This design was run with modified .lib files in place of the original ASAP7 PDK's. Gate delays, capacitances and power were changed (see the excerpt below), so these are not the results of the original ASAP7. The PDK's .lef, .gds and wire RC files are unchanged.

[src/rtl/snow64_icache_line_fill_responder.sv]
// Instruction-cache line-fill responder: fetches one 256-bit line as four 64-bit memory beats.
// Define SNOW64_ICACHE_FILL_CRITICAL_WORD_FIRST_EN to start at the requested beat and wrap.
module snow64_icache_line_fill_responder #(
  parameter int WIDTH__ADDR = 64,
  parameter int WIDTH__LINE = 256,
  parameter int WIDTH__BEAT = 64
) (
  input  logic                   clk,
  input  logic                   rst_n,
  input  logic                   in_fill_req,
  input  logic [WIDTH__ADDR-1:0] in_fill_addr,
  output logic                   out_fill_valid,
  output logic [WIDTH__LINE-1:0] out_fill_data,
  output logic                   out_busy,
  output logic                   out_mem_req,
  output logic [WIDTH__ADDR-1:0] out_mem_addr,
  input  logic                   in_mem_ack,
  input  logic [WIDTH__BEAT-1:0] in_mem_data
);

  localparam int BEATS      = WIDTH__LINE / WIDTH__BEAT;
  localparam int BEAT_IDX_W = $clog2(BEATS);
  localparam int BEAT_OFF_W = $clog2(WIDTH__BEAT / 8);
  localparam int LINE_OFF_W = BEAT_OFF_W + BEAT_IDX_W;

  typedef enum logic {StIdle, StFetch} state_t;

  state_t                            state_q;
  logic [WIDTH__ADDR-LINE_OFF_W-1:0] base_q;
  logic [BEAT_IDX_W-1:0]             beat_q;
  logic [BEAT_IDX_W-1:0]             remain_q;
  logic                              fill_valid_q;
  logic                              busy_q;
  logic                              mem_req_q;
  logic [WIDTH__ADDR-1:0]            mem_addr_q;
  logic [WIDTH__LINE-1:0]            fill_data_q;
  logic [WIDTH__LINE-1:0]            line_buf_q;

  logic [BEAT_IDX_W-1:0]             start_beat;
  logic [BEAT_IDX_W-1:0]             beat_d;
  logic [WIDTH__LINE-1:0]            line_d;

`ifdef SNOW64_ICACHE_FILL_CRITICAL_WORD_FIRST_EN
  logic unused_addr_bits;
  assign start_beat       = in_fill_addr[LINE_OFF_W-1:BEAT_OFF_W];
  assign unused_addr_bits = ^in_fill_addr[BEAT_OFF_W-1:0];
`else
  logic unused_addr_bits;
  assign start_beat       = '0;
  assign unused_addr_bits = ^in_fill_addr[LINE_OFF_W-1:0];
`endif

  assign beat_d = beat_q + BEAT_IDX_W'(1);

  // Assembly buffer with the current beat merged in; stored in natural beat order.
  always_comb begin
    line_d = line_buf_q;
    line_d[beat_q*WIDTH__BEAT +: WIDTH__BEAT] = in_mem_data;
  end

  // Fully overwritten every fill, so it needs no reset.
  always_ff @(posedge clk) begin
    if (state_q == StFetch && in_mem_ack) begin
      line_buf_q <= line_d;
    end
  end

  always_ff @(posedge clk or negedge rst_n) begin
    if (!rst_n) begin
      state_q      <= StIdle;
      base_q       <= '0;
      beat_q       <= '0;
      remain_q     <= '0;
      fill_valid_q <= 1'b0;
      busy_q       <= 1'b0;
      mem_req_q    <= 1'b0;
      mem_addr_q   <= '0;
      fill_data_q  <= '0;
    end else begin
      fill_valid_q <= 1'b0;
      unique case (state_q)
        StIdle: begin
          if (in_fill_req) begin
            base_q     <= in_fill_addr[WIDTH__ADDR-1:LINE_OFF_W];
            beat_q     <= start_beat;
            remain_q   <= BEAT_IDX_W'(BEATS - 1);
            busy_q     <= 1'b1;
            mem_req_q  <= 1'b1;
            mem_addr_q <= {in_fill_addr[WIDTH__ADDR-1:LINE_OFF_W], start_beat,
                           {BEAT_OFF_W{1'b0}}};
            state_q    <= StFetch;
          end
        end
        StFetch: begin
          if (in_mem_ack) begin
            if (remain_q == '0) begin
              fill_data_q  <= line_d;
              fill_valid_q <= 1'b1;
              busy_q       <= 1'b0;
              mem_req_q    <= 1'b0;
              state_q      <= StIdle;
            end else begin
              beat_q     <= beat_d;
              remain_q   <= remain_q - BEAT_IDX_W'(1);
              mem_addr_q <= {base_q, beat_d, {BEAT_OFF_W{1'b0}}};
            end
          end
        end
        default: state_q <= StIdle;
      endcase
    end
  end

  assign out_fill_valid = fill_valid_q;
  assign out_fill_data  = fill_data_q;
  assign out_busy       = busy_q;
  assign out_mem_req    = mem_req_q;
  assign out_mem_addr   = mem_addr_q;

`ifndef SYNTHESIS
  // Requests arriving mid-fill are dropped; make that visible in simulation.
  always @(posedge clk) begin
    if (rst_n && state_q == StFetch && in_fill_req) begin
      $info("snow64_icache_line_fill_responder: protocol error, fill request 0x%0h ignored while busy",
            in_fill_addr);
    end
  end
`endif

endmodule

[config.mk]
export PLATFORM = asap7
export DESIGN_NAME = snow64_icache_line_fill_responder
export DESIGN_NICKNAME = d
export VERILOG_FILES = /design/src/rtl/snow64_icache_line_fill_responder.sv
export SDC_FILE = /design/constraint.sdc
export NUM_CORES = 1
export LEC_CHECK = 0
export BC_NLDM_LIB_FILES = /design/modified/asap7sc7p5t_AO_RVT_FF_nldm_211120.lib /design/modified/asap7sc7p5t_INVBUF_RVT_FF_nldm_220122.lib /design/modified/asap7sc7p5t_OA_RVT_FF_nldm_211120.lib /design/modified/asap7sc7p5t_SIMPLE_RVT_FF_nldm_211120.lib /design/modified/asap7sc7p5t_SEQ_RVT_FF_nldm_220123.lib
export BUFFER_PORTS_ARGS = -buffer_cell BUFx2_ASAP7_75t_R
export CAP_MARGIN = 10
export CORE_ASPECT_RATIO = 1.1
export CORE_MARGIN = 1
export CORE_UTILIZATION = 45
export CORNER = BC
export DETAILED_ROUTE_END_ITERATION = 16
export PLACE_DENSITY = 0.67
export SYNTH_ARGS = -nofsm -noshare
export SYNTH_HDL_FRONTEND = slang
export SYNTH_SLANG_ARGS = --single-unit
[constraint.sdc]
# times in ps, capacitances in fF
create_clock -name clk -period 260 [get_ports clk]
set_clock_uncertainty 10 [all_clocks]
set_input_delay 26 -clock clk [delete_from_list [all_inputs] [get_ports clk]]
set_output_delay 26 -clock clk [all_outputs]
set_load 10 [all_outputs]
[asap7_excerpts/config.mk]
# Excerpt of asap7/config.mk
# The design's config.mk overrides what is set with ?=.
export DONT_USE_CELLS          = *x1p*_ASAP7* *xp*_ASAP7*
export DONT_USE_CELLS          += SDF* ICG*
export PLACE_DENSITY ?= 0.60
export MIN_ROUTING_LAYER       ?= M2
export MIN_CLK_ROUTING_LAYER   ?= M4
export MAX_ROUTING_LAYER       ?= M7
[asap7_excerpts/tech.lef]
# Excerpt of asap7/lef/asap7_tech_1x_201209.lef
LAYER M1
  TYPE ROUTING ;
  DIRECTION VERTICAL ;
  PITCH 0.036 ;
  WIDTH 0.018 ;
END M1
LAYER M2
  TYPE ROUTING ;
  DIRECTION HORIZONTAL ;
  WIDTH 0.018 ;
  PITCH 0.045 0.036 ;
END M2
LAYER M3
  TYPE ROUTING ;
  DIRECTION VERTICAL ;
  PITCH 0.036 ;
  WIDTH 0.018 ;
END M3
LAYER M4
  TYPE ROUTING ;
  DIRECTION HORIZONTAL ;
  PITCH 0.048 ;
  WIDTH 0.024 ;
END M4
LAYER M5
  TYPE ROUTING ;
  DIRECTION VERTICAL ;
  PITCH 0.048 ;
  WIDTH 0.024 ;
END M5
LAYER M6
  TYPE ROUTING ;
  DIRECTION HORIZONTAL ;
  PITCH 0.064 ;
  WIDTH 0.032 ;
END M6
LAYER M7
  TYPE ROUTING ;
  DIRECTION VERTICAL ;
  PITCH 0.064 ;
  WIDTH 0.032 ;
  TYPE ROUTING ;
  DIRECTION VERTICAL ;
END M7
# Excerpt of asap7/lef/asap7sc7p5t_28_R_1x_220121a.lef
SITE asap7sc7p5t
  CLASS CORE ;
  SIZE 0.054 BY 0.270 ;
END asap7sc7p5t
[asap7_excerpts/setRC.tcl]
# Excerpt of asap7/setRC.tcl
# Resistance in kohm and capacitance in fF, per um of wire. Final timing uses extracted values instead.
set_layer_rc -layer M2 -resistance 4.62311E-02 -capacitance 1.84542E-01
set_layer_rc -layer M3 -resistance 3.63251E-02 -capacitance 1.53955E-01
set_layer_rc -layer M4 -resistance 2.03083E-02 -capacitance 1.89434E-01
set_layer_rc -layer M5 -resistance 1.93005E-02 -capacitance 1.71593E-01
set_layer_rc -layer M6 -resistance 1.18619E-02 -capacitance 1.76146E-01
set_layer_rc -layer M7 -resistance 1.25311E-02 -capacitance 1.47030E-01
set_wire_rc -signal -resistance 3.23151E-02 -capacitance 1.73323E-01
set_wire_rc -clock -resistance 5.13971E-02 -capacitance 1.44549E-01
[asap7_excerpts/modified/cells.lib]
/* Modified .lib (not the original ASAP7 values) */
/* An excerpt, not the whole library; the values are the modified ones that the flow read. It holds,
   for a selection of cell families, the type with the most total area after synthesis (run 1). Some
   cells of the worst setup path after synthesis (run 1) are included. Some of that path's arcs have
   their delay table, with only the index points near the path's slews and loads. Where several
   tables fit an arc's edges, the slowest sets its delay; tables that set no delay on this path are
   left out. Further tables are examples, with their first few index points only. All files have the
   units and conditions of the first. Other cells, attributes and tables are omitted. */
/* /design/modified/asap7sc7p5t_AO_RVT_FF_nldm_211120.lib (modified) */
library (asap7sc7p5t_AO_RVT_FF_nldm_211120) {
  delay_model : table_lookup;
  capacitive_load_unit (1,ff);
  leakage_power_unit : "1pW";
  time_unit : "1ps";
  voltage_unit : "1V";
  nom_voltage : 0.77;
  lu_table_template (delay_template_7x7_x1) {
    variable_1 : input_net_transition;
    variable_2 : total_output_net_capacitance;
  }
  power_lut_template (power_template_7x7_x1) {
    variable_1 : input_transition_time;
    variable_2 : total_output_net_capacitance;
  }
  cell (AO21x1_ASAP7_75t_R) {
    area : 0.08748;
    leakage_power () {
      value : 127.944;
    }
    pin (Y) {
      direction : output;
      function : "(A1 * A2) + (B)";
      timing () {
        related_pin : "A1";
        timing_sense : positive_unate;
        timing_type : combinational;
        cell_rise (delay_template_7x7_x1) {
          index_1 ("5, 10, 20");
          index_2 ("0.72, 1.44");
          values ( \
            "14.0283, 16.6162", \
            "15.0271, 17.6193", \
            "16.6809, 19.3205" \
          );
        }
      }
      internal_power () {
        related_pin : "B";
        when : "(!A1 * !A2)";
        rise_power (power_template_7x7_x1) {
          index_1 ("5, 10");
          index_2 ("0.72, 1.44");
          values ( \
            "0.0710009, 0.0743411", \
            "0.0675917, 0.0703403" \
          );
        }
      }
    }
    pin (A1) {
      direction : input;
      capacitance : 0.558007;
    }
    pin (A2) {
      direction : input;
      capacitance : 0.570756;
    }
    pin (B) {
      direction : input;
      capacitance : 0.571017;
    }
  }
}
/* /design/modified/asap7sc7p5t_INVBUF_RVT_FF_nldm_220122.lib (modified) */
library (asap7sc7p5t_INVBUF_RVT_FF_nldm_211120) {
  lu_table_template (delay_template_7x7_x1) {
    variable_1 : input_net_transition;
    variable_2 : total_output_net_capacitance;
  }
  cell (BUFx2_ASAP7_75t_R) {
    area : 0.0729;
    leakage_power () {
      value : 106.984;
    }
    pin (Y) {
      direction : output;
      function : "A";
      timing () {
        related_pin : "A";
        timing_sense : positive_unate;
        timing_type : combinational;
        cell_fall (delay_template_7x7_x1) {
          index_1 ("10, 20");
          index_2 ("2.88, 5.76, 11.52, 23.04");
          values ( \
            "14.3134, 17.456, 23.2161, 34.3992", \
            "16.9149, 20.0597, 25.7848, 36.9617" \
          );
        }
      }
    }
    pin (A) {
      direction : input;
      capacitance : 0.582812;
    }
  }
  cell (INVx1_ASAP7_75t_R) {
    area : 0.04374;
    leakage_power () {
      value : 66.8632;
    }
    pin (Y) {
      direction : output;
      function : "!A";
      timing () {
        related_pin : "A";
        timing_sense : negative_unate;
        timing_type : combinational;
        cell_rise (delay_template_7x7_x1) {
          index_1 ("5, 10, 20");
          index_2 ("0.72, 1.44, 2.88");
          values ( \
            "4.99362, 6.89237, 10.6104", \
            "6.41468, 8.50924, 12.2106", \
            "8.42575, 11.208, 15.5921" \
          );
        }
      }
    }
    pin (A) {
      direction : input;
      capacitance : 0.533298;
    }
  }
}
/* /design/modified/asap7sc7p5t_OA_RVT_FF_nldm_211120.lib (modified) */
library (asap7sc7p5t_OA_RVT_FF_nldm_211120) {
  lu_table_template (delay_template_7x7_x1) {
    variable_1 : input_net_transition;
    variable_2 : total_output_net_capacitance;
  }
  power_lut_template (power_template_7x7_x1) {
    variable_1 : input_transition_time;
    variable_2 : total_output_net_capacitance;
  }
  cell (OA211x2_ASAP7_75t_R) {
    area : 0.11664;
    leakage_power () {
      value : 152.719;
    }
    pin (Y) {
      direction : output;
      function : "(A1 * B * C) + (A2 * B * C)";
      internal_power () {
        related_pin : "C";
        when : "(!A1 * A2 * B)";
        rise_power (power_template_7x7_x1) {
          index_1 ("5, 10, 20");
          index_2 ("1.44, 2.88, 5.76");
          values ( \
            "0.174147, 0.1787, 0.185707", \
            "0.172532, 0.176931, 0.183998", \
            "0.170528, 0.174244, 0.176411" \
          );
        }
      }
    }
    pin (A1) {
      direction : input;
      capacitance : 0.568224;
    }
    pin (A2) {
      direction : input;
      capacitance : 0.59894;
    }
    pin (B) {
      direction : input;
      capacitance : 0.458868;
    }
    pin (C) {
      direction : input;
      capacitance : 0.469624;
    }
  }
  cell (OA21x2_ASAP7_75t_R) {
    area : 0.10206;
    pin (Y) {
      direction : output;
      function : "(A1 * B) + (A2 * B)";
      timing () {
        related_pin : "B";
        timing_sense : positive_unate;
        timing_type : combinational;
        when : "(A1 * !A2)";
        cell_rise (delay_template_7x7_x1) {
          index_1 ("10, 20");
          index_2 ("1.44, 2.88");
          values ( \
            "15.4248, 17.7192", \
            "17.0384, 19.3296" \
          );
        }
      }
    }
    pin (A1) {
      direction : input;
      capacitance : 0.649275;
    }
    pin (A2) {
      direction : input;
      capacitance : 0.680915;
    }
    pin (B) {
      direction : input;
      capacitance : 0.668137;
    }
  }
}
/* /design/modified/asap7sc7p5t_SIMPLE_RVT_FF_nldm_211120.lib (modified) */
library (asap7sc7p5t_SIMPLE_RVT_FF_nldm_250407) {
  lu_table_template (delay_template_7x7) {
    variable_1 : input_net_transition;
    variable_2 : total_output_net_capacitance;
  }
  cell (AND4x1_ASAP7_75t_R) {
    area : 0.10206;
    cell_leakage_power : 77.2782;
    leakage_power () {
      value : 77.2782;
    }
    pin (Y) {
      direction : output;
      function : "(A * B * C * D)";
      timing () {
        related_pin : "A";
        timing_sense : positive_unate;
        timing_type : combinational;
        cell_rise (delay_template_7x7) {
          index_1 ("5, 10, 20");
          index_2 ("0.72, 1.44");
          values ( \
            "20.7474, 23.8924", \
            "22.0092, 25.1527", \
            "24.8336, 27.9629" \
          );
        }
      }
    }
    pin (A) {
      direction : input;
      capacitance : 0.716773;
    }
    pin (B) {
      direction : input;
      capacitance : 0.669106;
    }
    pin (C) {
      direction : input;
      capacitance : 0.667201;
    }
    pin (D) {
      direction : input;
      capacitance : 0.686761;
    }
  }
  cell (NAND2x1_ASAP7_75t_R) {
    area : 0.08748;
    cell_leakage_power : 100.041;
    leakage_power () {
      value : 100.041;
    }
    pin (Y) {
      direction : output;
      function : "(!A) + (!B)";
      timing () {
        related_pin : "B";
        timing_sense : negative_unate;
        timing_type : combinational;
        cell_rise (delay_template_7x7) {
          index_1 ("20, 40");
          index_2 ("0.72, 1.44, 2.88");
          values ( \
            "12.1559, 15.5364, 20.8904", \
            "16.1289, 20.5579, 27.5867" \
          );
        }
      }
    }
    pin (A) {
      direction : input;
      capacitance : 0.863184;
    }
    pin (B) {
      direction : input;
      capacitance : 0.86444;
    }
  }
  cell (NOR2x1_ASAP7_75t_R) {
    area : 0.08748;
    cell_leakage_power : 91.2871;
    leakage_power () {
      value : 91.2871;
    }
    pin (Y) {
      direction : output;
      function : "(!A * !B)";
      timing () {
        related_pin : "A";
        timing_sense : negative_unate;
        timing_type : combinational;
        cell_rise (delay_template_7x7) {
          index_1 ("5, 10, 20");
          index_2 ("0.72, 1.44, 2.88");
          values ( \
            "8.78647, 11.2328, 16.0174", \
            "10.3647, 12.8891, 17.6977", \
            "12.398, 15.4077, 20.7508" \
          );
        }
      }
    }
    pin (A) {
      direction : input;
      capacitance : 1.26375;
    }
    pin (B) {
      direction : input;
      capacitance : 1.28086;
    }
  }
  cell (OR2x2_ASAP7_75t_R) {
    area : 0.08748;
    cell_leakage_power : 117.479;
    leakage_power () {
      value : 117.479;
    }
    pin (Y) {
      direction : output;
      function : "(A) + (B)";
    }
    pin (A) {
      direction : input;
      capacitance : 0.608566;
    }
    pin (B) {
      direction : input;
      capacitance : 0.606365;
    }
  }
  cell (OR3x1_ASAP7_75t_R) {
    area : 0.08748;
    pin (Y) {
      direction : output;
      function : "(A) + (B) + (C)";
      timing () {
        related_pin : "C";
        timing_sense : positive_unate;
        timing_type : combinational;
        cell_fall (delay_template_7x7) {
          index_1 ("5, 10, 20");
          index_2 ("0.72, 1.44, 2.88");
          values ( \
            "24.6851, 27.894, 33.2181", \
            "25.7906, 28.9982, 34.321", \
            "27.919, 31.1119, 36.4371" \
          );
        }
      }
    }
    pin (A) {
      direction : input;
      capacitance : 0.692917;
    }
    pin (B) {
      direction : input;
      capacitance : 0.649978;
    }
    pin (C) {
      direction : input;
      capacitance : 0.685044;
    }
  }
  cell (TIEHIx1_ASAP7_75t_R) {
    area : 0.04374;
    cell_leakage_power : 1.04646;
    leakage_power () {
      value : 1.04646;
    }
    pin (H) {
      direction : output;
      function : "1";
    }
  }
  cell (XNOR2x2_ASAP7_75t_R) {
    area : 0.16038;
    cell_leakage_power : 253.159;
    leakage_power () {
      value : 253.159;
    }
    pin (Y) {
      direction : output;
      function : "(A * B) + (!A * !B)";
      timing () {
        related_pin : "A";
        timing_sense : non_unate;
        timing_type : combinational;
        cell_rise (delay_template_7x7) {
          index_1 ("5, 10, 20");
          index_2 ("1.44, 2.88, 5.76");
          values ( \
            "20.9427, 23.2327, 27.3442", \
            "22.1096, 24.4051, 28.5125", \
            "24.152, 26.4446, 30.5626" \
          );
        }
      }
    }
    pin (A) {
      direction : input;
      capacitance : 1.19046;
    }
    pin (B) {
      direction : input;
      capacitance : 1.11577;
    }
  }
}
/* /design/modified/asap7sc7p5t_SEQ_RVT_FF_nldm_220123.lib (modified) */
library (asap7sc7p5t_SEQ_RVT_FF_nldm_220123) {
  lu_table_template (delay_template_7x7) {
    variable_1 : input_net_transition;
    variable_2 : total_output_net_capacitance;
  }
  power_lut_template (passive_power_template_7x1) {
    variable_1 : input_transition_time;
  }
  cell (DFFASRHQNx1_ASAP7_75t_R) {
    area : 0.37908;
    leakage_power () {
      value : 373.715;
    }
    pin (QN) {
      direction : output;
      function : "IQN";
      timing () {
        related_pin : "CLK";
        timing_sense : non_unate;
        timing_type : rising_edge;
        cell_fall (delay_template_7x7) {
          index_1 ("5, 10, 20");
          index_2 ("0.72, 1.44");
          values ( \
            "40.5399, 44.8892", \
            "42.2406, 46.5955", \
            "45.351, 49.699" \
          );
        }
      }
    }
    pin (CLK) {
      direction : input;
      capacitance : 0.553467;
      internal_power () {
        when : "(!D * !RESETN * !SETN * !QN)";
        rise_power (passive_power_template_7x1) {
          index_1 ("5, 10, 20");
          values ( \
            "0.371295, 0.365923, 0.360719" \
          );
        }
      }
    }
    pin (D) {
      direction : input;
      capacitance : 0.685772;
    }
    pin (RESETN) {
      direction : input;
      capacitance : 0.8832;
    }
    pin (SETN) {
      direction : input;
      capacitance : 1.28091;
    }
    ff (IQN,IQNN) {
      clear : "!SETN";
      clocked_on : "CLK";
      next_state : "!D";
      preset : "!RESETN";
    }
  }
}
(results with the modified .lib)
Yosys cells after proc, flatten, opt, wreduce, memory -nomap -nowiden
Cells that the tools add are included.
{"block": "totals", "ff_bits": 642, "input_bits": 132, "elab_cells": 49, "out_inout_bits": 323}
{"block": "classes", "mux": 24, "n_reduce_logical": 6, "n_eq_ne": 4, "n_bitwise": 1, "addsub": 3, "n_shift": 2}
{"cell": "$bwmux W256", "n": 1}
{"cell": "$shift A64 B34 Y256 const A", "n": 1}
{"cell": "$shiftx A64 B34 Y256", "n": 1}
{"cell": "$mux W64", "n": 3}
{"cell": "$pmux W64 S2", "n": 1}
{"cell": "$neg A8 Y34", "n": 1}
{"cell": "$mux W2", "n": 6}
{"cell": "$mux W1", "n": 9}
{"cell": "$reduce_and A3 Y1", "n": 3}
{"cell": "$pmux W2 S2", "n": 2}
{"cell": "$ne A2 B2 Y1 const B", "n": 3}
{"cell": "$pmux W1 S2", "n": 2}
{"cell": "$add A2 B1 Y2 const B", "n": 1}
{"cell": "$logic_not A2 Y1", "n": 1}
{"cell": "$ne A2 B1 Y1 const B", "n": 1}
{"cell": "$reduce_and A2 Y1", "n": 1}
{"cell": "$sub A2 B1 Y2 const B", "n": 1}
{"cell": "$logic_and A1 B1 Y1", "n": 1}
{"cell": "$not A1 Y1", "n": 1}

Depth between registers and ports, before layout
Gate-level depths: netlist (run 1).
{"block": "depth", "ltp_word": 4, "ltp_mapped": 9, "mapped_depth_nobuf": 6}

Worst setup path after synthesis (run 1)
Ideal clock, no wire load.
{"block": "synth_path", "kind": "register -> register", "from": "reg out_mem_addr[4] (netlist name)", "to": "reg line_buf_q[217]", "synth_period_minus_slack_ps": 204.2, "arrival_time_ps": 177.6, "stages_incl_launch_ff": 8, "required_ps": 233.4, "setup_time_ps": 16.6, "slack_ps": 55.8, "path_cell_list": "DFFASRHQNx1 > BUFx2 > OR2x2 > OR3x1 > BUFx3 > BUFx2 > NAND2x1 > OA21x2"}
{"item": "to (signal assigned)", "line_no": "64", "source": "line_buf_q <= line_d;"}
{"item": "to (decl)", "line_no": "37", "source": "logic [WIDTH__LINE-1:0] line_buf_q;"}

Final worst setup path (run 1)
{"block": "layout_path", "from": "reg state_q", "to": "reg fill_data_q[17] (netlist: out_fill_data[17])"}
{"block": "layout_via", "elab_chain_len": 1}
{"item": "from (decl)", "line_no": "28", "source": "state_t state_q;"}
{"item": "from (signal assigned)", "line_no": "70", "source": "state_q <= StIdle;"}
{"item": "from (signal assigned)", "line_no": "91", "source": "state_q <= StFetch;"}
{"item": "from (signal assigned)", "line_no": "101", "source": "state_q <= StIdle;"}
{"item": "$reduce_and A3 Y1 (no line)"}
{"item": "to (signal assigned)", "line_no": "97", "source": "fill_data_q <= line_d;"}
{"item": "to (decl)", "line_no": "36", "source": "logic [WIDTH__LINE-1:0] fill_data_q;"}
No other way between the ends.
A chain may end at the register's enable or synchronous reset.

The excerpt's cells in the synthesized netlist (run 1)
{"cell": "DFFASRHQNx1", "n": 381, "area_um2": 144.429}
{"cell": "AO21x1", "n": 442, "area_um2": 38.666}
{"cell": "OA211x2", "n": 256, "area_um2": 29.860}
{"cell": "NOR2x1", "n": 247, "area_um2": 21.608}
{"cell": "OA21x2", "n": 188, "area_um2": 19.187}
{"cell": "NAND2x1", "n": 193, "area_um2": 16.884}
{"cell": "INVx1", "n": 383, "area_um2": 16.752}
{"cell": "BUFx2", "n": 209, "area_um2": 15.236}
{"cell": "OR2x2", "n": 64, "area_um2": 5.599}
{"cell": "OR3x1", "n": 3, "area_um2": 0.262}
{"cell": "AND4x1", "n": 2, "area_um2": 0.204}
{"cell": "XNOR2x2", "n": 1, "area_um2": 0.160}
{"cell": "TIEHIx1", "n": 1, "area_um2": 0.044}
{"cell": "other types (13)", "n": 550, "area_um2": 107.994}
{"cell": "total", "n": 2920, "area_um2": 416.886}

Cell delays on the worst setup path before layout (run 1)
Ideal clock, no wire load.
{"block": "synth_path_start", "kind": "register -> register", "launch_clock_arrival_ps": 0.0}
{"cell": "DFFASRHQNx1", "arc": "CLK->QN", "edges": "rise->fall", "input_transition_ps": 0.0, "fanout": 1, "load_cap_fF": 0.58, "arc_delay_ps": 38.0, "out_arrival_ps": 38.0}
{"cell": "BUFx2", "arc": "A->Y", "edges": "fall->fall", "input_transition_ps": 14.9, "fanout": 8, "load_cap_fF": 6.40, "arc_delay_ps": 19.4, "out_arrival_ps": 57.4}
{"cell": "OR2x2", "arc": "A->Y", "edges": "fall->fall", "input_transition_ps": 15.7, "fanout": 4, "load_cap_fF": 3.00, "arc_delay_ps": 27.1, "out_arrival_ps": 84.5}
{"cell": "OR3x1", "arc": "C->Y", "edges": "fall->fall", "input_transition_ps": 15.0, "fanout": 2, "load_cap_fF": 1.28, "arc_delay_ps": 29.3, "out_arrival_ps": 113.9}
{"cell": "BUFx3", "arc": "A->Y", "edges": "fall->fall", "input_transition_ps": 14.3, "fanout": 10, "load_cap_fF": 5.82, "arc_delay_ps": 16.2, "out_arrival_ps": 130.0}
{"cell": "BUFx2", "arc": "A->Y", "edges": "fall->fall", "input_transition_ps": 10.8, "fanout": 10, "load_cap_fF": 8.64, "arc_delay_ps": 20.5, "out_arrival_ps": 150.6}
{"cell": "NAND2x1", "arc": "B->Y", "edges": "fall->rise", "input_transition_ps": 20.1, "fanout": 1, "load_cap_fF": 0.67, "arc_delay_ps": 11.9, "out_arrival_ps": 162.5}
{"cell": "OA21x2", "arc": "B->Y", "edges": "rise->rise", "input_transition_ps": 15.3, "fanout": 1, "load_cap_fF": 0.68, "arc_delay_ps": 15.1, "out_arrival_ps": 177.6}
{"block": "synth_capture", "arrival_time_ps": 177.6, "required_ps": 233.4, "slack_ps": 55.8}

(results with the modified .lib)
==> metrics.md, run 1 <==
| Metric | Value |
|---|---|
| Outcome | finished clean |
| Tcrit/Tclk final | between 90% and 100% |
| Reg2Reg Launch Point | state_q |
| Worst hold-check path type | input port to async pin |
| Yosys top cell area share | between 30 and 40% |
| Number of distinct library cells after synthesis | 26 |
| Die X | a little over 30 um |
| Pre-Repair DR Iteration Count | 5 |
| Mapped Cells | 2,920 |
| Number of synthesized register bits | between 600 and 700 |
| Ant. Diodes | 0 |
| # Post-CTS Setup Buffers | 0 |
| Worst reg2reg setup slack | around 10 ps |
| I/O Buffers | about 450 |
| Die Y | about 34 um |
| Final setup violating endpoints | 0 |
| Synth area leaders | DFFASRHQNx1 35%, DFFHQNx1 18%, AO21x1 9.3%, OA211x2 7.2%, AOI21x1 7.1% |
| Crit-path slowest cell | DFFASRHQNx1 |
| Worst-path fanout max | 40 |
| First-pass GRT wire length | 16.14 mm |
| Cells on worst reg2reg path | 6 |
| Final hold vios | 0 |
| H-Tree Depth | 2 |
| Total CTS buffers | 34 |
| Synthesis Warnings | 1 |
| Row count | approximately 120 |
| Levels on crit path | 6 |
| Largest net degree at the start of global routing | between 70 and 80 |
| Ys async rst share | around 60% |
| Peak supply drop | between 0.01 and 0.015 V |
| Mapped Area | roughly 420 um2 |
| Worst Setup EP | out_fill_data[17] |
| Pwr/cell area | 41,260 nW/um2 |
| Worst reg2reg path endpoint | out_fill_data[17] |
| Crit. Startpoint | state_q |
| Most common cell in the netlist | AO21x1 |
| GRT overflow | 0 |
| Measured slew at the worst slew-check pin | a little over 200 ps |
| Synth Flop Type | DFFASRHQNx1 |
| WHS | between 1 and 1.5 ps |
| Clock Latency Late Sink | between 60 and 70 ps |
| CP top delay family | buffers and inverters |
| Total number of vias | between 30,000 and 40,000 |
| Non-filler cells in the finished layout | around 4,500 |
| Max-slew headroom | 36.68% |
| Setup slack after layout | 10.05 ps |
| Core Util, Final | ~57% |
| CP required | around 290 ps |
| Max incr delay on CP | approximately 55 ps |
| Layout cell share with drive strength beyond 1 | between 40% and 50% |
| Drc violations | 0 |
| Reg clk slew, reported paths | roughly 16 ps |
| Clock buffer depth | 3 |
| Avg Inst Size Synth | ~0.14 um2 |
| CTS tree | built |
| WL/cell | about 2.3 um |
| Via density | between 7 and 8 |
| Number of max-cap violations | 0 |
| Vias in the first global route | around 29,000 |
| Slew Limit Fails | 0 |
| Setup TNS | 0 ps |
| Root Buffer | BUFx8 |
| Routed Antenna Nets | 0 |
| Pre-CTS setup slack | between 20 and 25 ps |
| Core area | 914.3 um2 |
| Seq/Total Area, Yosys | 52.55% |
| WP data arrival | between 200 and 300 ps |
| Period minus WS final | approximately 250 ps |
| CP Buf/Inv Count | 3 |
| Crit Path Class | register to register |
| DRT iter0 DRCs | slightly below 900 |
| Io pins | 455 |
| Cell repeated most along the worst path | BUFx6f |
| Commonest cells post-synth | 442 x AO21x1, 383 x INVx1, 381 x DFFASRHQNx1 |
| Clk sink count | ~640 |
| Area delta synth->final | 25.99% |
| Critical Path, Cell by Cell | INVx3, AND3x2, NAND2x2, BUFx6f, BUFx6f, AOI21x1 |
| Endpoint type of the worst setup path | register |
| Die area | between 1000 and 1500 um2 |
| Detailed placer's ending HPWL | around 7 mm |
| Pleak | approximately 450 nW |
| Area leader, netlist | DFFASRHQNx1 |
| Nets | between 4,000 and 5,000 |
| Initial Util | about 46% |
| GPL Wtd Cong | approximately 0.57 |
| Tot GR Track Use | a little under an eighth |
| RSZ-0062 raised after global routing | false |
| WL final | 10.58 mm |
| Achievable frequency | about 4.0 GHz |
| Worst Setup Start Kind | register |
| Placed Cells | 3,916 |
[sequential cells by signal, summed over array words and instances (netlist names)]
register and count:
line_buf_q 256, out_fill_data 256, out_mem_addr 60, base_q 59, remain_q 2, beat_q 1, out_fill_valid 1, out_mem_req 1
state_q 1
[cell families (layout without fill, tap and decap cells)]
family	after synthesis	after routing	synth area share (%)
xor gates and xnor gates	1	1	0.03847
DFF	637	637	52.55
and+or+nand+nor	515	515	10.84
buffers and inverters	620	1572	8.240
other	2	384	0.02098
AOI/OAI and AO/OA	1145	1145	28.31
[how the worst min path moves through the flow]
stage | startpoint | endpoint | slack (ps)
final | rst_n | out_fill_data[153] | 1
after global routing | in_fill_addr[14] | base_q[9] | 2
after CTS | in_fill_addr[22] | base_q[17] | 0.3
after detailed placement | rst_n | out_fill_data[190] | 18
after global placement | rst_n | out_fill_data[190] | 19
after floorplan | rst_n | base_q[0] | -3
[cell usage in the layout, fill, tap and decap left out, drive strengths merged, types with 2 or more instances in the layout]
cell / n
NAND2: 194
OAI21: 3
AOI21: 255
AO21: 442
BUF: 1165
AND4: 2
AND3: 2
TIELO: 3
OA21: 188
AND2: 2
DFFHQN: 256
INV: 406
NOR2: 247
DFFASRHQN: 381
OR2: 64
OA211: 256
TIEHI: 381
OR3: 3
[timing repair]
item,in CTS,in global routing
hold endpoints to repair,849,0
setup endpoints to repair,0,1
hold buffers,569,0
gates resized for setup,0,1
[cell type report]
| cell class | count | area [um2] |
|---|---|---|
| timing repair buffer | 1123 | 86.36 |
| tap | 293 | 8.544 |
| inverter | 387 | 17.03 |
| clock buffer | 42 | 11.77 |
| multi-input combinational | 1661 | 163.8 |
| sequential | 637 | 219.1 |
| fill | 4749 | 389.1 |
| clock inverter | 20 | 1.866 |
| tie | 384 | 16.80 |
[through the flow]
step / instance area, um2 / total power [mW]
3_3_place_gp: 470.1 / 19.12
3_5_place_dp: 470.1 / 19.18
2_1_floorplan: 433.6 / 17.40
6_report: 525.2 / 21.67
4_1_cts: 525.2 / 21.70
5_1_grt: 525.2 / 22.35
[worst min-delay path: cells and delay by family]
kind	cells	cell delay, ps
buffers and inverters	5	62
[routing by layer]
metal,up-vias,routed length [um],GRT usage (%)
M7,-,0,0
M6,0,0,0
M5,0,286,1.895
M4,275,1229,3.050
M3,2092,5100,24.08
M2,17706,3967,29.05
M1,11808,-,-
[power by group]
group	total (mW)	internal, mW	switching (mW)
logic	10.6	3.31	7.33
clock network	2.17	0.765	1.41
registers	8.85	7.52	1.33
total	21.7	11.6	10.1
No activity file was read; power rests on OpenSTA's default activity.
==> inputs of run 2 (changes only) <==
- clock period: 260 -> 250 ps (I/O delays scaled with it)
(results with the modified .lib)
==> run 2 against run 1 <==
Compared with the run above:
- the run now ends with setup timing unresolved
- via count increased by 0.19%
- combinational power rose by 6%
- hold slack gained 4.8 ps
- critical path depth did not move
- core utilization grew 0.37 points
- total power rose by 4.6%
- maximum frequency is 0.17% lower
- critical endpoint is now line_buf_q[220]
- largest cell class unchanged
- largest power group unchanged
==> metrics.md, run 2 (same netlist as run 1, synthesis figures left out) <==
| Metric | Value |
|---|---|
| Achievable frequency | 3.994 GHz (-0.17%) |
| Clock buffer depth | 3 (unchanged) |
| Worst-path fanout max | 19 (-53%) |
| Die area | 1052 um2 (unchanged) |
| Drc violations | 0 (unchanged) |
| Total chip power | 22.66 mW (+4.6%) |
| Largest net degree at the start of global routing | 77 (+2.7%) |
| Non-filler cells in the finished layout | 4,567 (+0.44%) |
| Ant. Diodes | 0 (unchanged) |
| CTS tree | built |
| Reg2Reg Launch Point | out_mem_addr[4] |
| WL final | 10.76 mm (+1.7%) |
| Tot GR Track Use | 12.02% (+0.17 points) |
| Worst Setup EP | line_buf_q[220] |
| Sw Share | 46.41% (-0.062 points) |
| Slew Limit Fails | 0 (unchanged) |
| WP data arrival | 288 ps (+7 ps) |
| Pleak | 450.5 nW (+0.93%) |
| Gate power share | 49.2% (about the same) |
| GPL Wtd Cong | 0.5623 (-0.78%) |
| Cells on worst reg2reg path | 6 (unchanged) |
| Final hold vios | 0 (unchanged) |
| GRT overflow | 0 (unchanged) |
| Crit. Startpoint | out_mem_addr[4] |
| Reg power frac | 40.6% (-0.3 points) |
| Pwr/cell area | 42,870 nW/um2 (+3.9%) |
| Commonest non-fill, non-tap cell in the layout | BUFx2 |
| Vias in the first global route | 29,017 (+1.6%) |
| Int Pwr | 12.15 mW (+4.7%) |
| Levels on crit path | 6 (unchanged) |
| Filler cells | 4,713 (-0.76%) |
| Clk sink count | 637 (unchanged) |
| Via density | 6.994 (-0.25%) |
| Endpoint type of the worst setup path | register |
| CP Buf/Inv Count | 2 (-1) |
| Period minus WS final | 250.4 ps (+0.4153 ps) |
| WL/cell | 2.356 um (+1.2%) |
| Critical Path, Cell by Cell | OR2x2, OR3x4, BUFx6f, NAND2x1, OA21x2, BUFx2 |
| Nets | 4,380 (+0.46%) |
| First-pass GRT wire length | 16.36 mm (+1.3%) |
| Outcome | finished, violations left |
| Max-slew headroom | 39.41% (+2.7 points) |
| Layout cell share with drive strength beyond 1 | 40.36% (+0.23 points) |
| Clock Latency Late Sink | 61 ps (about the same) |
| Worst reg2reg path endpoint | line_buf_q[220] |
| Crit-path slowest cell | OR3x4 |
| Total CTS buffers | 35 (+2.9%) |
| DRT iter0 DRCs | 764 (-12%) |
| RSZ-0062 raised after global routing | false |
| Worst hold-check path type | input port to register |
| Placed Cells | 3,935 (+0.49%) |
| Die X | 31.02 um (unchanged) |
| CP top delay family | simple AND/OR/NAND/NOR gates |
| Row count | 117 (unchanged) |
| Routed Antenna Nets | 0 (unchanged) |
| P_sw | 10.52 mW (+4.4%) |
| Number of max-cap violations | 0 (unchanged) |
| Setup slack after layout | -0.3674 ps (-10.42 ps) |
| Pre-Repair DR Iteration Count | 4 (-1) |
| Failing checks | setup timing |
| Peak supply drop | 0.01350 V (+7.4%) |
| Register area | 219.1 um2 (unchanged) |
| Detailed placer's ending HPWL | 7.139 mm (+1.5%) |
| Initial Util | 45.59% (unchanged) |
| Area delta synth->final | 26.80% |
| Clock power frac | 10.1% (about the same) |
| Tcrit/Tclk final | 100.1% (+4.0 points) |
| Crit Path Class | register to register |
| CP required | 287 ps (-4 ps) |
| Core area | 914.3 um2 (unchanged) |
| Max incr delay on CP | 62 ps (+7 ps) |
| Root Buffer | BUFx8 |
| Total number of vias | 31,940 (+0.19%) |
| Worst Setup Start Kind | register |
| I/O Buffers | 446 (unchanged) |
| Die Y | 33.92 um (unchanged) |
| Final setup violating endpoints | 1 (+1) |
| Reg clk slew, reported paths | 19 ps (+2 ps) |
| Measured slew at the worst slew-check pin | 193.9 ps (-8.738 ps) |
| Io pins | 455 (unchanged) |
| Area of the multi-input gates | 163.8 um2 (unchanged) |
| Most frequent cells in the layout | 1,011 x BUFx2, 442 x AO21x1, 389 x INVx1 |
| H-Tree Depth | 2 (unchanged) |
| Worst reg2reg setup slack | -0.4 ps (-10 ps) |
==> run 2: routing by layer <==
layer | wire length, um | vias up | part of all wire (%) | track usage, %
M7 | 0 | - | 0 | 0
M1 | - | 11848 | - | -
M5 | 274 | 0 | 2.5 | 2.058
M2 | 4030 | 17797 | 37 | 29.39
M3 | 5248 | 2035 | 49 | 24.42
M4 | 1207 | 260 | 11 | 3.032
M6 | 0 | 0 | 0 | 0
==> run 2: area by class of cell <==
cell class	count	area share, %
Sequential cell	637	41.45
Tie cell	384	3.177
Clock buffer	44	2.350
Timing Repair Buffer	1142	16.86
Multi-Input combinational cell	1661	30.98
Clock inverter	19	0.3503
Inverter	387	3.222
Tap cell	293	1.616
==> run 2: worst min-delay path by stage <==
stage	startpoint	to	slack, ps	depth (start not counted)
2_1_floorplan	rst_n	base_q[0]	-4	0
3_5_place_dp	rst_n	out_fill_data[61]	20	1
6_report	in_mem_data[56]	line_buf_q[56]	6	6
4_1_cts	in_fill_req	remain_q[1]	0.05	6
3_3_place_gp	rst_n	out_fill_data[189]	20	1
5_1_grt	in_fill_addr[14]	base_q[9]	0.4	6
==> run 2: stage by stage <==
step | hold WS (ps) | utilization, % | setup TNS, ps | instance area, um2 | worst slack [ps]
after floorplan | -3.763 | - | 0 | 433.6 | 45.79
after global placement | 19.94 | 51.68 | 0 | 472.6 | 16.15
after global routing | 0.3750 | 57.81 | 0 | 528.6 | 0.01377
after detailed placement | 19.91 | 51.68 | 0 | 472.6 | 15.30
after CTS | 0.04558 | 57.78 | 0 | 528.3 | 9.937
final | 5.766 | 57.81 | -0.3674 | 528.6 | -0.3674
==> run 2: worst reg2reg max path, stage by stage, from the launching register on <==
cell and delay [ps]:
DFFASRHQNx1 58, OR2x2 30, OR3x4 62, BUFx6f 28, NAND2x1 24, OA21x2 15
BUFx2 10
==> run 2: power by group through the flow <==
stage / combinational, mW / sequential, mW / clock [mW]
after floorplan: 8.97 / 9.13 / 0
after global placement: 10.6 / 9.31 / 0
after detailed placement: 10.7 / 9.31 / 0
after CTS: 11.1 / 9.21 / 2.31
after global routing: 11.6 / 9.31 / 2.42
final: 11.2 / 9.21 / 2.30
==> run 2: what timing repair did <==
item,4_1_cts,5_1_grt
setup buffers,0,2
endpoints found under the setup margin,0,28
hold buffers,567,0
hold endpoints to repair,776,0
==> inputs of run 3 (changes only) <==
- ABC_AREA: not set -> 1
- PLACE_DENSITY: 0.67 -> 0.66
(results with the modified .lib)
==> run 3 against run 2 <==
Compared with the run above:
- the run now ends clean
- routed wire length fell by 6.0%
- sequential power fell by 8.4%
- global-route usage fell by 1.2 points
- clock-buffer cell count rose by 6
- non-clock buffer count rose by 66
- via count rose by 2.4%
- highest routed layer unchanged
==> metrics.md, run 3 <==
| Metric | Value |
|---|---|
| Max-slew headroom | 30.39% (-9.0 points) |
| Combinational family with the most area after synthesis | compound AO/OA/AOI/OAI gates |
| Layout cell share with drive strength beyond 1 | 28.20% (-12 points) |
| CTS tree | built |
| WL/cell | 2.090 um (-11%) |
| Final hold vios | 0 (unchanged) |
| Via density | 6.759 (-3.4%) |
| Non-filler cells in the finished layout | 4,838 (+5.9%) |
| Total CTS buffers | 35 (unchanged) |
| Post-DP Area | 499.0 um2 (+5.6%) |
| Sw Share | 51.78% (+5.4 points) |
| Crit Path Class | register to register |
| Worst hold-check path type | input port to register |
| Tcrit/Tclk final | 97.40% (-2.7 points) |
| Achievable frequency | 4.107 GHz (+2.8%) |
| Yosys top cell area share | 32.44% (-2.2 points) |
| Area delta synth->final | 25.91% |
| Period minus WS final | 243.5 ps (-6.860 ps) |
| Number of max-cap violations | 0 (unchanged) |
| Synth area leaders | DFFASRHQNx1 32%, OAI21x1 23%, DFFHQNx1 17%, NAND2x1 13%, AO21x1 6.2% |
| Commonest cells post-synth | 892 x OAI21x1, 642 x NAND2x1, 381 x DFFASRHQNx1 |
| Gate power share | 54.9% (+5.7 points) |
| Reg clk slew, reported paths | 16 ps (-3 ps) |
| Total number of vias | 32,701 (+2.4%) |
| Number of distinct library cells after synthesis | 16 (-38%) |
| WL final | 10.11 mm (-6.0%) |
| Io pins | 455 (unchanged) |
| Filler cells | 4,959 (+5.2%) |
| Post-synthesis adder-cell area fraction | 0% (unchanged) |
| GPL Wtd Cong | 0.5541 (-1.5%) |
| Mapped Area | 445.3 um2 (+6.8%) |
| Synthesis Warnings | 1 (unchanged) |
| Clk sink count | 637 (unchanged) |
| Most common cell in the netlist | OAI21x1 |
| CP required | 283 ps (-5 ps) |
| Vias in the first global route | 29,406 (+1.3%) |
| Cell area after layout | 560.6 um2 (+6.1%) |
| Compound-cell area share of the yosys netlist | 29.62% (+1.3 points) |
| Routed Antenna Nets | 0 (unchanged) |
| Int Pwr | 11.56 mW (-4.9%) |
| Simple-Gate Fraction of Synth Area | 13.86% (+3.0 points) |
| Detailed placer's ending HPWL | 6.931 mm (-2.9%) |
| RSZ-0062 raised after global routing | false |
| Pleak | 415.8 nW (-7.7%) |
| Setup TNS | 0 ps (+0.3674 ps) |
| Endpoint type of the worst setup path | register |
| Synth Flop Type | DFFASRHQNx1 |
| Most frequent cells in the layout | 1,086 x BUFx2, 892 x OAI21x1, 637 x NAND2x1 |
| DRT iter0 DRCs | 667 (-13%) |
| Final setup violating endpoints | 0 (-1) |
| DRT M2 WL | 3.894 mm (-3.4%) |
| Area of the multi-input gates | 193.9 um2 (+18%) |
| Placed Cells | 4,133 (+5.0%) |
| Slew Limit Fails | 0 (unchanged) |
| Avg Inst Size Synth | 0.1425 um2 (-0.16%) |
| Ant. Diodes | 0 (unchanged) |
| Drc violations | 0 (unchanged) |
| First-pass GRT wire length | 15.87 mm (-3.0%) |
| Row count | 121 (+3.4%) |
| I/O Buffers | 446 (unchanged) |
| Pre-Repair DR Iteration Count | 4 (unchanged) |
| Clock power frac | 9.8% (-0.3 points) |
| Worst Setup Start Kind | register |
| Reg power frac | 35.2% (-5.4 points) |
| Seq/Total Area, Yosys | 49.20% (-3.4 points) |
| Die area | 1119 um2 (+6.4%) |
| Setup slack after layout | 6.493 ps (+6.860 ps) |
| Register area | 219.1 um2 (unchanged) |
| Pwr/cell area | 42,750 nW/um2 (-0.30%) |
| Die X | 31.99 um (+3.1%) |
| Ys async rst share | 59.81% (unchanged) |
| WP data arrival | 276 ps (-11 ps) |
| Clock Latency Late Sink | 60 ps (about the same) |
| Mapped Cells | 3,124 (+7.0%) |
| Largest net degree at the start of global routing | 110 (+43%) |
| Core area | 977.4 um2 (+6.9%) |
| DR WL M3 | 4.847 mm (-7.6%) |
| Nets | 4,641 (+6.0%) |
| Pre-CTS setup slack | 25.79 ps (+10.49 ps) |
| Tot GR Track Use | 10.77% (-1.2 points) |
| Clock buffer depth | 3 (unchanged) |
| DR WL M4 | 1.129 mm (-6.5%) |
| # Post-CTS Setup Buffers | 0 (unchanged) |
| Initial Util | 45.56% (about the same) |
| Worst-path fanout max | 28 (+9) |
| Outcome | finished clean |
| Root Buffer | BUFx8 |
| P_sw | 12.41 mW (+18%) |
| Measured slew at the worst slew-check pin | 222.7 ps (+28.85 ps) |
| Total chip power | 23.97 mW (+5.7%) |
| Die Y | 34.99 um (+3.2%) |
| H-Tree Depth | 2 (unchanged) |
| Peak supply drop | 0.01892 V (+40%) |
| Xor and xnor area share after synthesis | 0% (-0.038 points) |
| Commonest non-fill, non-tap cell in the layout | BUFx2 |
| Area leader, netlist | DFFASRHQNx1 |
| Number of synthesized register bits | 637 (unchanged) |
| GRT overflow | 0 (unchanged) |
run 3: cell types whose count changed after synthesis, sizes merged, moves of 59 or more:
| cell | change |
|---|---|
| OAI21 | +889 |
| NAND2 | +449 |
| OA211 | -256 |
| AOI21 | -254 |
| OA21 | -188 |
| NOR2 | -186 |
| AO21 | -125 |
| OR2 | -64 |
| INV | -59 |
run 3: path summary, 6_finish.rpt:
check | start | end | slack, ps | cells past startpoint
worst max-delay path | state_q | base_q[36] | 6 | 7
worst min-delay path | in_mem_data[32] | out_fill_data[32] | 4 | 6
worst max register to register | state_q | base_q[36] | 6 | 7
worst min register to register | out_mem_addr[20] | out_mem_addr[20] | 31 | 1
max in group asynchronous | rst_n | out_fill_data[207] | 138 | 6
min in group asynchronous | rst_n | out_fill_data[72] | 9 | 5
run 3: cell type report:
class	count	share of cell area, %
multi-input combinational	1915	34.59
sequential	637	39.08
clock inverter	13	0.2419
tie	384	2.996
timing repair buffer	1208	16.55
inverter	328	2.575
tap	303	1.576
clock buffer	50	2.398
run 3: critical path, cell delays in order, from the launching register on:
cell and delay (ps):
DFFASRHQNx1 56, BUFx6f 23, NAND2x1 30, INVx4 22, BUFx3 30, NOR2x1 12
AO21x1 15, BUFx2 11
run 3: metrics by stage:
stage	util (%)	hold WS [ps]
floorplan	-	-3.763
global placement	51.06	19.99
detailed placement	51.06	18.75
CTS	57.35	0.07760
global route	57.36	0.8815
finish	57.36	3.862
run 3: cell families after synthesis:
kind of cell,after synthesis
compound gates,1210
buf+inv,570
flops,637
other cells,2
simple gates,705
run 3: metal layers:
| layer | share of wire (%) | track usage, % | up-vias |
|---|---|---|---|
| M7 | 0 | 0 | - |
| M6 | 0 | 0 | 0 |
| M5 | 2.4 | 1.706 | 0 |
| M4 | 11 | 3.386 | 269 |
| M3 | 48 | 21.27 | 1771 |
| M2 | 39 | 26.57 | 18241 |
| M1 | - | - | 12420 |
run 3: power groups by stage:
stage	clock (mW)	sequential, mW	combinational, mW
2_1_floorplan	0	8.45	10.7
3_3_place_gp	0	8.53	12.5
3_5_place_dp	0	8.55	12.6
4_1_cts	2.39	8.44	13.2
5_1_grt	2.49	8.53	13.8
6_report	2.36	8.44	13.2
run 3: repair_timing:
item	CTS	global route
resized for setup	0	1
hold buffers	641	1
endpoints found under the hold margin	1015	1
endpoints found under the setup margin	0	17
